File: config.mk
export PLATFORM = asap7
export DESIGN_NAME = tcdm_stream_reader
export DESIGN_NICKNAME = d
export VERILOG_FILES = /design/src/rtl/tcdm_stream_pkg.sv /design/src/rtl/tcdm_stream_rsp_fifo.sv /design/src/rtl/tcdm_stream_reader.sv
export SDC_FILE = /design/constraint.sdc
export NUM_CORES = 1
export LEC_CHECK = 0
export BUFFER_PORTS_ARGS = -buffer_cell BUFx3_ASAP7_75t_R
export CAP_MARGIN = 0
export CORE_MARGIN = 0.5
export CORE_UTILIZATION = 55
export CORNER = BC
export CTS_BUF_LIST = BUFx2_ASAP7_75t_R
export DETAILED_ROUTE_END_ITERATION = 10
export PLACE_DENSITY_LB_ADDON = 0.1
export SYNTH_ARGS = -nofsm -noshare
export SYNTH_HDL_FRONTEND = slang
export SYNTH_SLANG_ARGS = --single-unit
File: constraint.sdc
# times in ps, capacitances in fF
create_clock -name clk_i -period 530 [get_ports clk_i]
set_clock_uncertainty 5 [all_clocks]
set_input_delay 79.5 -clock clk_i [delete_from_list [all_inputs] [get_ports clk_i]]
set_output_delay 79.5 -clock clk_i [all_outputs]
set_load 0.5 [all_outputs]
File: src/rtl/tcdm_stream_pkg.sv
// Shared types for the TCDM strided read-stream master.
package tcdm_stream_pkg;

    typedef enum logic [1:0] {
        IDLE,
        RUN,
        DRAIN
    } state_e;

    localparam logic [3:0] AMO_NONE = 4'h0;

endpackage

File: src/rtl/tcdm_stream_rsp_fifo.sv
// Power-of-2 circular response buffer with registered head and no fall-through.
module tcdm_stream_rsp_fifo #(
    parameter int unsigned DataWidth = 64,
    parameter int unsigned Depth     = 4
) (
    input  logic                   clk_i,
    input  logic                   rst_ni,
    input  logic                   push_i,
    input  logic [DataWidth-1:0]   data_i,
    input  logic                   pop_i,
    output logic [DataWidth-1:0]   data_o,
    output logic                   full_o,
    output logic                   empty_o,
    output logic [$clog2(Depth):0] count_o
);

    localparam int unsigned PtrW = $clog2(Depth);
    localparam int unsigned CntW = PtrW + 1;

    logic [DataWidth-1:0] mem_q [Depth];
    logic [PtrW-1:0]      wr_ptr_q, wr_ptr_d;
    logic [PtrW-1:0]      rd_ptr_q, rd_ptr_d;
    logic [CntW-1:0]      count_q, count_d;
    logic                 do_push, do_pop;

    assign full_o  = (count_q == CntW'(Depth));
    assign empty_o = (count_q == '0);
    assign count_o = count_q;
    assign data_o  = mem_q[rd_ptr_q];

    // A pop in the same cycle frees the slot a full push needs.
    assign do_pop  = pop_i & ~empty_o;
    assign do_push = push_i & (~full_o | do_pop);

    always_comb begin
        wr_ptr_d = wr_ptr_q;
        rd_ptr_d = rd_ptr_q;
        count_d  = count_q + CntW'(do_push) - CntW'(do_pop);
        if (do_push) wr_ptr_d = wr_ptr_q + PtrW'(1);
        if (do_pop)  rd_ptr_d = rd_ptr_q + PtrW'(1);
    end

    always_ff @(posedge clk_i) begin
        if (!rst_ni) begin
            wr_ptr_q <= '0;
            rd_ptr_q <= '0;
            count_q  <= '0;
        end else begin
            wr_ptr_q <= wr_ptr_d;
            rd_ptr_q <= rd_ptr_d;
            count_q  <= count_d;
        end
    end

    always_ff @(posedge clk_i) begin
        if (do_push) mem_q[wr_ptr_q] <= data_i;
    end

endmodule

File: src/rtl/tcdm_stream_reader.sv
// Strided TCDM read master: issues len credit-limited reads and streams
// the in-order responses out through a small FIFO.
module tcdm_stream_reader
    import tcdm_stream_pkg::*;
#(
    parameter int unsigned NarrowDataWidth = 64,
    parameter int unsigned TCDMAddrWidth   = 17,
    parameter int unsigned LenWidth        = 16,
    parameter int unsigned FifoDepth       = 4,
    parameter int unsigned CoreId          = 0
) (
    input  logic                         clk_i,
    input  logic                         rst_ni,
    input  logic                         start_i,
    input  logic [TCDMAddrWidth-1:0]     base_addr_i,
    input  logic [TCDMAddrWidth-1:0]     stride_i,
    input  logic [LenWidth-1:0]          len_i,
    output logic                         busy_o,
    output logic                         done_o,
    output logic                         tcdm_req_write_o,
    output logic [TCDMAddrWidth-1:0]     tcdm_req_addr_o,
    output logic [3:0]                   tcdm_req_amo_o,
    output logic [NarrowDataWidth-1:0]   tcdm_req_data_o,
    output logic [NarrowDataWidth/8-1:0] tcdm_req_strb_o,
    output logic [4:0]                   tcdm_req_user_core_id_o,
    output logic                         tcdm_req_user_is_core_o,
    output logic                         tcdm_req_q_valid_o,
    input  logic                         tcdm_rsp_q_ready_i,
    input  logic                         tcdm_rsp_p_valid_i,
    input  logic [NarrowDataWidth-1:0]   tcdm_rsp_data_i,
    output logic [NarrowDataWidth-1:0]   data_o,
    output logic                         valid_o,
    input  logic                         ready_i
);

    localparam int unsigned CntW = $clog2(FifoDepth) + 1;

    state_e                   state_q, state_d;
    logic [TCDMAddrWidth-1:0] addr_q, addr_d;
    logic [TCDMAddrWidth-1:0] stride_q, stride_d;
    logic [LenWidth-1:0]      len_q, len_d;
    logic [LenWidth-1:0]      issued_q, issued_d;
    logic [CntW-1:0]          outst_q, outst_d;
    logic                     done_q, done_d;
    logic [1:0]               win_q;

    logic [CntW-1:0] fifo_cnt, credit;
    logic            fifo_full, fifo_empty;
    logic            gnt, rsp_ok, pop;

    assign tcdm_req_write_o        = 1'b0;
    assign tcdm_req_amo_o          = AMO_NONE;
    assign tcdm_req_data_o         = '0;
    assign tcdm_req_strb_o         = '1;
    assign tcdm_req_user_core_id_o = 5'(CoreId);
    assign tcdm_req_user_is_core_o = 1'b0;
    assign tcdm_req_addr_o         = addr_q;

    // Credit only shrinks on a grant, so a raised request is never withdrawn.
    assign credit             = CntW'(FifoDepth) - outst_q - fifo_cnt;
    assign tcdm_req_q_valid_o = (state_q == RUN) && (credit != '0);
    assign gnt                = tcdm_req_q_valid_o & tcdm_rsp_q_ready_i;
    assign rsp_ok             = tcdm_rsp_p_valid_i & (outst_q != '0);

    assign busy_o  = (state_q != IDLE);
    assign done_o  = done_q;
    assign valid_o = ~fifo_empty;
    assign pop     = valid_o & ready_i;

    tcdm_stream_rsp_fifo #(
        .DataWidth (NarrowDataWidth),
        .Depth     (FifoDepth)
    ) i_fifo (
        .clk_i   (clk_i),
        .rst_ni  (rst_ni),
        .push_i  (rsp_ok),
        .data_i  (tcdm_rsp_data_i),
        .pop_i   (pop),
        .data_o  (data_o),
        .full_o  (fifo_full),
        .empty_o (fifo_empty),
        .count_o (fifo_cnt)
    );

    always_comb begin
        state_d  = state_q;
        addr_d   = addr_q;
        stride_d = stride_q;
        len_d    = len_q;
        issued_d = issued_q;
        done_d   = 1'b0;
        outst_d  = outst_q + CntW'(gnt) - CntW'(rsp_ok);
        unique case (state_q)
            IDLE: begin
                if (start_i) begin
                    if (len_i != '0) begin
                        state_d  = RUN;
                        addr_d   = base_addr_i;
                        stride_d = stride_i;
                        len_d    = len_i;
                        issued_d = '0;
                    end else begin
                        done_d = 1'b1;
                    end
                end
            end
            RUN: begin
                if (gnt) begin
                    addr_d   = addr_q + stride_q;
                    issued_d = issued_q + LenWidth'(1);
                    if (issued_q == len_q - LenWidth'(1)) state_d = DRAIN;
                end
            end
            DRAIN: begin
                if (outst_q == '0 && fifo_empty) begin
                    state_d = IDLE;
                    done_d  = 1'b1;
                end
            end
            default: state_d = IDLE;
        endcase
    end

    always_ff @(posedge clk_i) begin
        if (!rst_ni) begin
            state_q  <= IDLE;
            addr_q   <= '0;
            stride_q <= '0;
            len_q    <= '0;
            issued_q <= '0;
            outst_q  <= '0;
            done_q   <= 1'b0;
        end else begin
            state_q  <= state_d;
            addr_q   <= addr_d;
            stride_q <= stride_d;
            len_q    <= len_d;
            issued_q <= issued_d;
            outst_q  <= outst_d;
            done_q   <= done_d;
        end
    end

    // Responses to reads in flight at reset are expected for a few cycles.
    always_ff @(posedge clk_i) begin
        if (!rst_ni) begin
            win_q <= 2'd3;
        end else begin
            if (win_q != 2'd0) win_q <= win_q - 2'd1;
            if (win_q == 2'd0) begin
                assert (!(tcdm_rsp_p_valid_i && outst_q == '0))
                else $error("response with no outstanding read dropped");
            end
        end
    end

    logic unused_full;
    assign unused_full = fifo_full;

endmodule

==> impl.org, run 1 <==
** Logic synthesis
- Dominant cells by area after synthesis :: DFFHQNx1, AO21x1, NOR2x1, BUFx2, OA211x2
- Fraction of registers with async set or reset after synthesis :: 0%
- The mapped netlist covers 248 sq um.
- For this run, the number of Yosys warnings is 1.
- For this run, the leading register cell type out of synthesis is DFFHQNx1.
- Synthesized instance count :: 2010
- Of all cell types, the one taking the most synthesized area is DFFHQNx1.
- Count of unique library cells instantiated by Yosys :: 45
- Area share of the largest cell type after synthesis :: 39.7%
- Count of state elements after synthesis :: ~340
- Fraction of the yosys area taken by sequential cells :: between 30% and 40%
- In this run the mean area of a mapped cell was 0.123 sq um.

** Layout
- Antenna cells :: 0
- Area of the multi-input gates :: 126 sq um
- Final layout net count :: 2315
- Across the whole layout, storage elements account for 98.3 sq um.
- Final std cell area, no fill :: 268 sq um
- Compared with the post-synthesis result, the final layout area differs by 8.41%.
- Cells with a size suffix above 1 make up 28.5% of the layout.
- Number of inserted filler cells in the final layout :: 2474
- Excluding fillers, the count of instances in the completed layout stands at 2374.

** Global routing
- Global routing used 21.6% of the available M3 tracks.
- Wire length of the first global-routing pass :: 7260 microns
- Layer with the highest usage after global routing :: M2
- Via count of the first global-routing pass :: 15.4k
- Grt ovf :: 0
- Entering global routing, the biggest net connects 129 pins.
- Total GRT Usage :: 11.2%
- M4 routing resource usage after global routing :: 2.78%
- Global routing used 26.5% of the available M2 tracks.

** STA
- Setup total negative slack :: 0 ps
- For the pin with the worst max-slew slack, the measured transition is 273 ps.
- Portion of the clock cycle consumed by the worst path in the final layout :: 79.6%
- Post-layout minimum cycle time :: between 400 and 500 ps
- Highest Clock Rate :: about 2.4 GHz
- The final hold violation count is 0.
- Headroom to the max-slew limit came out at 14.8%.
- Final Slew Violations :: 0
- Setup repair after global routing left no endpoint under its margin.
- Setup Viol. Count Final :: 0
- In the post-route analysis, the smallest setup slack over all paths is 108 ps.

** Power
- PwrDens :: 16200 nW/um^2
- Combinational cells account for 42.1% of the total power.
- Share of power burned in the clock network :: roughly 12%
- VDD IR-drop max :: 0.00619 V
- Int Power :: between 2000 and 3000 uW
- Summed over all cells, the static leakage comes to 0.163 uW.
- Part of the total power dissipated in sequential elements :: 45.6%
- Switching share of power :: 31.9%
- Net switching power :: 1380 uW

** Drt
- Routed Antenna Nets :: 0
- TritonRoute pass-1 iters :: 4
- Average via count per standard cell :: 7.03
- After detailed routing, the average wire length per cell comes to 1.92 microns.
- The final layout contains routed wiring with a total length of around 4600 microns.
- Detailed routing inserted a total of 16.7k vias.
- Number of DRC violations after detailed routing :: 0
- For this block, the initial DRC count from the detailed router was 293.

** Worst setup path
- In this run the critical register-to-register path is captured at i_fifo.mem_q[2][24].
- The worst setup path is of the register to primary output kind.
- In this run the critical register-to-register path is launched from outst_q[1].
- The worst setup path is launched from a register.
- Arrival time of the worst setup path :: 337 ps
- In this run the worst setup path terminates at data_o[45].
- For the worst flop-to-flop path, the logic depth is 6.
- The worst setup path is captured at a primary output.
- Data required time of the critical path :: approximately 450 ps
- Worst Path Max Fanout :: 81
- The setup check on the worst reg-to-reg path leaves a slack of 204 ps.

** Floorplan
- The floorplan step defined a die boundary enclosing 494 sq um.
- The initial utilization of the core area, before any placement, comes to between 50 and 60%.
- about 290 I/O pins were placed.
- The floorplan step set the die width to 22.2 microns.
- In this run the core area contains 78 standard-cell rows.
- Core area :: around 450 sq um
- Measured along the y axis, the die boundary spans 22.2 microns.

** Placed design
- Cell area reported after detailed placement :: 259 sq um
- Cell Count Post-Placement :: 2247
- HPWL reported at the end of detailed placement :: 2890 microns
- At the placement stage, the worst setup path has a slack of 165 ps.
- Routability-driven placement finished with a final weighted congestion of 0.537.
- In this run the tool buffered the top-level ports with 204 buffer cells.

** Outcome
- The flow ran to the end, and the final reports show no timing, DRC or antenna violations.

** Clocking
- Clock tree from TritonCTS :: done
- Level count of the clock H-tree :: 2
- In this run the clock root is driven by a BUFx2.
- Counting the buffers created by CTS gives 58.
- For the worst-skew pair, the clock arrives at the later sink with an insertion delay of 77 ps.
- After clock tree synthesis, the clock-pin slew on the worst setup and hold paths is around 19 ps.
- Maximum root-to-sink buffer count :: 3
- For this design, the sink count on the clock tree is 337.
- Number of setup buffers added after CTS :: 0

** Min path
- Hold path cells :: 2
- Hold path start :: tcdm_rsp_data_i[60]
- Worst hold path class :: input port to register

** Job
- Across the run, the number of max-cap violations was 0.
placed cells by master (no fill, tap or decap), types with 3 or more instances in the layout:
master	synthesis	layout
AND2x2	37	37
AND3x1	39	35
AND3x4	0	4
AND4x1	5	5
AND4x2	3	3
AO21x1	400	400
AO32x1	15	15
AOI211x1	3	3
AOI21x1	6	6
AOI22x1	4	4
BUFx2	212	118
BUFx3	3	216
BUFx6f	3	3
DFFHQNx1	337	336
FAx1	3	3
INVx1	176	176
INVx2	0	9
MAJx2	13	13
NAND2x1	115	114
NOR2x1	333	333
NOR3x1	8	8
OA211x2	110	110
OA21x2	24	24
OA221x2	4	4
OA22x2	3	3
OAI21x1	14	14
OR2x2	16	16
OR3x1	23	23
OR4x1	14	14
OR5x1	6	6
TIEHIx1	1	8
TIELOx1	1	75
XNOR2x2	39	39
XOR2x2	24	24
registers in the layout (all words and copies together), names as in the netlist, 3 cells and up, named ones only:
signal / flops
i_fifo.count_o: 3
stride_q: 17
outst_q: 3
tcdm_req_addr_o: 17
len_q: 16
i_fifo.mem_q: 256
issued_q: 16
worst max-delay path, cell delays in order, from the launching register on:
cell and delay (ps):
DFFHQNx3 119, BUFx3 55, OA211x2 33, AO21x1 17
BUFx3 13
worst min path at each step:
| stage | to | slack [ps] |
|---|---|---|
| after floorplan | issued_q[14] | 36 |
| after global placement | issued_q[14] | 40 |
| after detailed placement | issued_q[14] | 40 |
| after CTS | i_fifo.mem_q[0][53] | 3 |
| after global routing | i_fifo.mem_q[0][1] | 0.04 |
| final | i_fifo.mem_q[0][60] | 10 |
layer usage:
metal	wire length, microns	up-vias
M1	-	6843
M2	1810	8767
M3	2150	840
M4	407	238
M5	198	0
M6	0	0
M7	0	-
metrics by stage:
| stage | hold slack [ps] | utilization [%] | power (uW) |
|---|---|---|---|
| after global placement | 40.1 | 58.2 | 3820 |
| after global routing | 0.0386 | 60.2 | 4510 |
| after CTS | 3.40 | 59.6 | 4350 |
| after detailed placement | 40.5 | 58.2 | 3840 |
| after floorplan | 35.6 | - | 3450 |
| final | 10.2 | 60.2 | 4340 |
layout make-up:
class                   count  area share [%]
multi-input cells        1276            46.9
flip-flops and latches    337            36.6
repair buffers            260            8.31
inverters                 176            2.87
clock buffers              77            2.09
well taps                 156            1.69
tie cells                  83            1.35
clock inverters             9           0.195
cell families after synthesis:
family          share of synthesized area, %
simple gates                            22.0
compound gates                          23.5
buf+inv                                 9.68
flops                                   39.7
xor+xnor                                4.15
fa+ha+maj                              0.936
other cells                           0.0353
power groups by stage:
stage / Sequential (uW) / Combinational, uW / Clock, uW
floorplan: 1980 / 1470 / 0
global placement: 2020 / 1810 / 0
detailed placement: 2020 / 1820 / 0
CTS: 1980 / 1830 / 544
global route: 2000 / 1930 / 579
finish: 1980 / 1830 / 534
Yosys cell counts, drive strengths merged, types with 4 or more instances:
cell,instances
AO21,400
DFFHQN,337
NOR2,334
BUF,219
INV,176
NAND2,115
OA211,110
XNOR2,40
AND3,39
AND2,37
OA21,24
OR3,24
XOR2,24
OR2,16
AO32,15
OAI21,14
OR4,14
MAJ,13
NOR3,9
AND4,8
AOI21,6
OR5,6
AOI22,4
OA221,4
timing repair:
| item | CTS | global route |
|---|---|---|
| hold buffers | 0 | 41 |
| endpoints found under the hold margin | 0 | 112 |
| gates resized for setup | 0 | 0 |
Note: power is estimated with default switching activity, not from simulation.
==> inputs of run 2 (changes only) <==
==> constraint.sdc (replaced) <==
# times in ps, capacitances in fF
create_clock -name clk_i -period 410 [get_ports clk_i]
set_clock_uncertainty 5 [all_clocks]
set_input_delay 61.5 -clock clk_i [delete_from_list [all_inputs] [get_ports clk_i]]
set_output_delay 61.5 -clock clk_i [all_outputs]
set_load 0.5 [all_outputs]
==> run 2 against run 1 <==
  * Final area is 5.8% higher
  * Global-route usage rose by 0.27 points
  * Sequential cell count is the same
  * Utilization up 3.5 points
  * Total power grew 30%
  * Via count grew 4.9%
  * Hold slack better by 1.9 ps
  * Critical path type unchanged
  * Largest power group unchanged
==> impl.org, run 2 (synthesis gave the netlist of run 1 again) <==
** Worst setup path
- STA classifies the critical path endpoint as a primary output.
- The largest single stage delay on the critical path is 98 ps.
- In this run the critical register-to-register path is launched from i_fifo.count_o[1].
- Data required time of the critical path :: roughly 340 ps
- Worst reg2reg setup slack :: 104 ps
- The critical path runs through a total of 4 cells.
- Of all nets on the critical path, the largest fanout is 50.
- Among cell families on the critical path, the largest total delay comes from flip-flops.
- Critical path startpoint category :: register
- The worst setup path is of the register to primary output kind.
- Counting cells, the worst reg-to-reg path comes to 10.
- The endpoint identified for the worst register-to-register timing path is outst_q[2].
- Arrival time of the worst setup path :: 305 ps
- Crit path to :: data_o[14]
- Number of buffers and inverters on the critical path :: 2
- Slowest stage cell on the critical path :: DFFHQNx3
- Critical Path Most Common Cell :: BUFx3
- The critical path goes through BUFx3 > OA211x2 > AO21x1 > BUFx3.

** STA
- Worst-case headroom to the max-slew limit :: 53.5%
- Subtracting the final worst setup slack from the clock period gives 372 ps.
- Setup violations remaining at the end of the flow were counted as 0.
- Setup repair after global routing left no endpoint under its margin.
- Hold WS :: 12.1 ps
- Highest Clock Rate :: 2.69 GHz
- Final hold violation count :: 0
- Of the available clock period, the critical path in the final layout requires 90.7%.
- Transition at the pin with the smallest max-transition slack :: 149 ps
- The final number of max-transition violations was 0.
- Setup total negative slack on the finished layout was measured at 0 ps.

** Clocking
- Skew-Pair Late Insertion Delay :: 78 ps
- Clock-pin slew was measured on the worst setup and hold paths at 20 ps.
- The clock passes through at most 3 buffers.
- For this design, the sink count on the clock tree is 337.
- Once the clock tree was built, the resizer swapped 0 gates to a different size.
- The tree is rooted in a BUFx2.
- In this run, CTS created clock tree buffers numbering 57.
- Clock tree from TritonCTS :: done
- Level count of the clock H-tree :: 2

** Floorplan
- Core area :: around 450 sq um
- The initial utilization of the core area, before any placement, comes to between 50 and 60%.
- In this run the count of I/O pins placed on the die edge is 288.
- The floorplan step defined a die boundary enclosing 494 sq um.
- Die Y-Extent :: roughly 22 microns
- Horizontal die dimension :: 22.2 microns
- Number of core rows :: 78

** Global routing
- Total GRT Usage :: ~11%
- Grt ovf :: 0
- The via count of the first global-routing pass is 16.3k.
- The first global-routing pass estimated around 7500 microns of wire.
- Entering global routing, the biggest net connects 71 pins.

** Power
- The worst-case IR drop observed on VDD is 0.00871 V.
- In this run the power density over the cells is 19900 nW/um^2.
- Summed over all cells, the static leakage comes to 0.173 uW.

** Drt
- Final routed wire length divided by cell count :: 1.84 microns
- After detailed routing, the total wire length is between 4000 and 5000 microns.
- In the routed layout, each cell is associated on average with a via count of 6.80.
- For this block, the via count after detailed routing is 17.5k.
- Number of DRC violations after detailed routing :: 0
- After the first detailed-routing iteration, the DRC count stood at 291.
- The pre-antenna-repair detailed-routing pass consisted of 4 iterations.
- Once detail routing completed, the nets flagged for antenna violations numbered 0.

** Layout
- Final layout net count :: between 2k and 3k
- The register with the most flip-flops in the layout has 256 of them.
- The register with the most flip-flops in the final layout is i_fifo.mem_q.
- Proportion of layout cells with a drive suffix above 1 :: 34.4%
- The library cell used most frequently in the layout, excluding fill and tap cells, is AO21x1.
- Relative to the synthesized area, the layout overhead comes to 14.7%.
- Antenna cells :: 0
- Leading cell types in the layout, fill and taps excluded :: AO21x1, DFFHQNx1, NOR2x1, BUFx2, BUFx3

** Outcome
- The run finished with clean final reports.

** Placed design
- The congestion estimate from routability-driven global placement came to 0.547.
- During placement, the flow inserted port buffers numbering 204.
- HPWL reported at the end of detailed placement :: 3020 microns

** Min path
- The path class of the tightest hold or removal check is input port to register.

** Job
- Across the run, the number of max-cap violations was 0.
-- run 2: changes by cell type in the layout (fill, tap and decap cells not counted) --
cell | before | now
BUFx2 | 118 | 307
BUFx6f | 3 | 15
INVx2 | 9 | 7
INVx3 | 0 | 2
BUFx3 | 216 | 215
-- run 2: layout make-up --
| type | count | area, sq um |
|---|---|---|
| Clock buffer | 80 | 5.83 |
| Clock inverter | 9 | 0.554 |
| Fill cell | 2446 | 162 |
| Inverter | 176 | 7.70 |
| Multi-Input combinational cell | 1276 | 126 |
| Sequential cell | 337 | 98.3 |
| Tap cell | 156 | 4.55 |
| Tie cell | 83 | 3.63 |
| Timing Repair Buffer | 457 | 37.5 |
-- run 2: stage by stage --
stage | total power, uW | cell area, sq um | instances | worst slack [ps] | util [%]
2_1_floorplan | 4450 | 251 | 2091 | 123 | -
3_3_place_gp | 4940 | 261 | 2258 | 71.3 | 58.6
3_5_place_dp | 4960 | 261 | 2258 | 70.8 | 58.6
4_1_cts | 5670 | 281 | 2527 | 34.5 | 62.9
5_1_grt | 5870 | 284 | 2574 | 15.5 | 63.7
6_report | 5660 | 284 | 2574 | 38.2 | 63.7
-- run 2: worst register-to-register path: stages, from the launching register on --
cell,delay [ps]
DFFHQNx1,63
XNOR2x1,25
OR3x1,23
NOR2x1,21
NOR3x2,37
XNOR2x2,32
NOR2x1,10
FAx1,20
XNOR2x2,29
XNOR2x2,20
AND2x2,14
-- run 2: metal layers --
metal | global-route usage [%] | vias to the layer above | wire (microns)
M6 | 0 | 0 | 0
M2 | 26.6 | 9114 | 1870
M1 | - | 7239 | -
M4 | 3.39 | 262 | 423
M3 | 22.9 | 884 | 2270
M7 | 0 | - | 0
M5 | 2.96 | 0 | 189
-- run 2: worst min-delay path by stage --
stage                                    from  depth (start not counted)                   to  slack, ps
after floorplan                  issued_q[14]                          1         issued_q[14]         36
after global placement           issued_q[14]                          1         issued_q[14]         40
after detailed placement         issued_q[14]                          1         issued_q[14]         41
after CTS                 tcdm_rsp_data_i[39]                          3  i_fifo.mem_q[1][39]       0.02
after global routing           base_addr_i[3]                          4   tcdm_req_addr_o[3]          1
final                          base_addr_i[3]                          4   tcdm_req_addr_o[3]         12
-- run 2: timing repair --
action                                 4_1_cts  5_1_grt
endpoints found under the hold margin      300       62
hold buffers                               180       47
setup buffers                                0        0
-- run 2: power breakdown --
part / internal (uW) / switching (uW) / leakage (uW)
Combinational: 1440 / 958 / 0.120
Clock: 261 / 439 / 0.00381
Sequential: 2150 / 408 / 0.0499
Total: 3850 / 1810 / 0.173
==> inputs of run 3 (changes only) <==
--- a/config.mk
+++ b/config.mk
@@ -13,6 +13,8 @@
 export CTS_BUF_LIST = BUFx2_ASAP7_75t_R
 export DETAILED_ROUTE_END_ITERATION = 10
 export PLACE_DENSITY_LB_ADDON = 0.1
+export RECOVER_POWER = 100
+export SLEW_MARGIN = 40
 export SYNTH_ARGS = -nofsm -noshare
 export SYNTH_HDL_FRONTEND = slang
 export SYNTH_SLANG_ARGS = --single-unit
==> run 3 against run 2 <==
  * Sequential cell count unchanged
  * Fmax decreased by 2.9%
  * Worst setup slack got worse by 11 ps
  * Count of clock-buffer cells in the layout unchanged
  * Via count decreased by 0.53%
  * Total power decreased by 1.6%
  * Wire length increased by 0.11%
  * Global-route usage unchanged
  * Critical path depth unchanged
  * Hold slack improved by 0.095 ps
  * Clock power about the same
  * Register-to-register slack got worse by 76 ps
  * Critical path type unchanged
  * Largest power group unchanged
  * Highest routed layer unchanged
==> impl.org, run 3 (synthesis gave the netlist of run 1 again) <==
** Floorplan
- Core area :: about 450 sq um
- Horizontal die dimension :: roughly 22 microns
- Initial core utilization :: 55.6%
- approximately 290 I/O pins were placed.
- Die Y-Extent :: 22.2 microns
- Number of core rows :: 78
- Full die area :: 494 sq um

** Drt
- Routed Antenna Nets :: 0
- Overall via count from detail_route :: 17.4k
- After detailed routing, the average wire length per cell comes to between 1.5 and 2 microns.
- Average via count per standard cell :: about 6.8
- Aggregate routed wire length :: ~4800 microns
- The pre-antenna-repair detailed-routing pass consisted of 4 iterations.
- In this run, the number of DRC markers left after iteration 0 of detailed routing was between 300 and 400.
- For this run, design rule violations remaining after detail routing come to 0.

** Placed design
- Input and output buffers added on the ports amount to approximately 200.
- Routability-driven placement finished with a final weighted congestion of 0.547.
- Once placement completed, the tool counted placed cells totaling roughly 2.3k.
- Summed over all nets, the half-perimeter wirelength after detailed placement is 3020 microns.

** Worst setup path
- Worst Path Max Fanout :: 50
- Data arrives at the worst endpoint at 316 ps.
- The critical path is of the register to primary output type.
- Data required time of the critical path :: 344 ps
- STA classifies the critical path endpoint as a primary output.
- STA classifies the critical path startpoint as a register.

** Clocking
- Maximum root-to-sink buffer count :: 3
- Level count of the clock H-tree :: 2
- The root buffer cell chosen for the clock tree is BUFx2.
- Clock edge transition at the registers on the reported setup and hold paths :: 20 ps
- Counting every sink on the clock net gives 337.
- Skew-Pair Late Insertion Delay :: 78 ps
- TritonCTS created 57 clock buffers.
- TritonCTS built the clock tree.
- After clock tree synthesis, the repair step resized 0 gates.
- Number of setup buffers added after CTS :: 0

** Power
- In this run the static leakage power is between 0.15 and 0.2 uW.
- PwrDens :: 19800 nW/um^2
- Power consumption :: 5570 uW
- VDD IR-drop max :: ~0.0084 V

** Layout
- The library cell used most frequently in the layout, excluding fill and tap cells, is BUFx2.
- Proportion of layout cells with a drive suffix above 1 :: 34.2%
- Counting flops per register, the top entry is i_fifo.mem_q.
- Max reg flops :: ~260
- Antenna cells :: 0
- Compared with the post-synthesis result, the final layout area differs by 13.5%.
- For this run, the share of the core covered by cells in the final layout is 63.1%.
- For this run, the post-layout net count is roughly 2.5k.
- Leading cell types in the layout, fill and taps excluded :: BUFx2, AO21x1, DFFHQNx1, NOR2x1, INVx1
- Post-route non-filler standard cell count :: 2574

** STA
- Transition at the pin with the smallest max-transition slack :: between 200 and 250 ps
- Unrepaired setup endpoints after global routing :: no
- Final Slew Violations :: 0
- The worst pin sits at a relative slew slack of 23.5%.
- Final hold violation count :: 0
- Portion of the clock cycle consumed by the worst path in the final layout :: 93.4%
- Highest Clock Rate :: 2.61 GHz
- Setup violations remaining at the end of the flow were counted as 0.
- In the final timing run, aggregate negative setup slack is 0 ps.
- After layout, the minimum clock period comes to 383 ps.

** Job
- Number of max-cap violations :: 0

** Global routing
- Summed over all layers, the global routing overflow is 0.
- Entering global routing, the biggest net connects 71 pins.
- Via count of the first global-routing pass :: 16.3k
- For this run, the total global-route usage over all layers was measured as a little under an eighth.
- Wire length of the first global-routing pass :: 7500 microns

** Min path
- In this run the worst hold path is classified as input port to register.

** Outcome
- The flow ran to the end, and the final reports show no timing, DRC or antenna violations.
run 3: cell types whose count changed in the layout (fill, tap and decap cells not counted), moves of 2 or more:
cell,delta
AND3x1,+2
AND3x2,+2
AND3x4,-4
BUFx2,+94
BUFx3,-83
BUFx6f,-11
run 3: worst paths after layout:
path              slack [ps]  cells after the start            from                  end
hold / removal            12                      4  base_addr_i[3]   tcdm_req_addr_o[3]
setup / recovery          27                      4        register           data_o[39]
hold reg to reg           42                      1    issued_q[14]         issued_q[14]
setup reg to reg          29                      7      outst_q[1]  i_fifo.mem_q[1][45]
run 3: repair_timing:
action | 4_1_cts | 5_1_grt
setup endpoints to repair | 0 | 0
endpoints found under the hold margin | 300 | 62
hold buffers | 180 | 47
run 3: metal layers:
layer	part of all wire, %	wire length, microns	vias up	global-route usage (%)
M1	-	-	7240	-
M2	40	1880	9065	26.6
M3	48	2270	841	22.9
M4	8.8	419	261	3.39
M5	4.0	188	0	2.96
M6	0	0	0	0
M7	0	0	-	0
run 3: cell type report:
type	instances	area [sq um]
fillers	2515	165
multi-input cells	1276	125
flip-flops and latches	337	98.3
repair buffers	457	35.5
inverters	176	7.70
clock buffers	80	5.83
well taps	156	4.55
tie cells	83	3.63
clock inverters	9	0.554
run 3: critical path, stage by stage (launching register included):
cell and delay [ps]:
DFFHQNx3 97, BUFx2 62, OA211x2 38, AO21x1 17, BUFx2 14
run 3: where the power goes:
part / switching, uW / total, uW / internal, uW
logic: 945 / 2320 / 1370
clock network: 438 / 699 / 261
registers: 407 / 2550 / 2150
total: 1790 / 5570 / 3780
run 3: stage by stage:
stage / instance area (sq um) / hold slack, ps / worst slack, ps
global route: 281 / 1.04 / 8.86
global placement: 261 / 40.0 / 71.3
floorplan: 251 / 35.6 / 123
detailed placement: 261 / 40.5 / 70.8
finish: 281 / 12.2 / 27.2
CTS: 281 / 0.0153 / 34.5
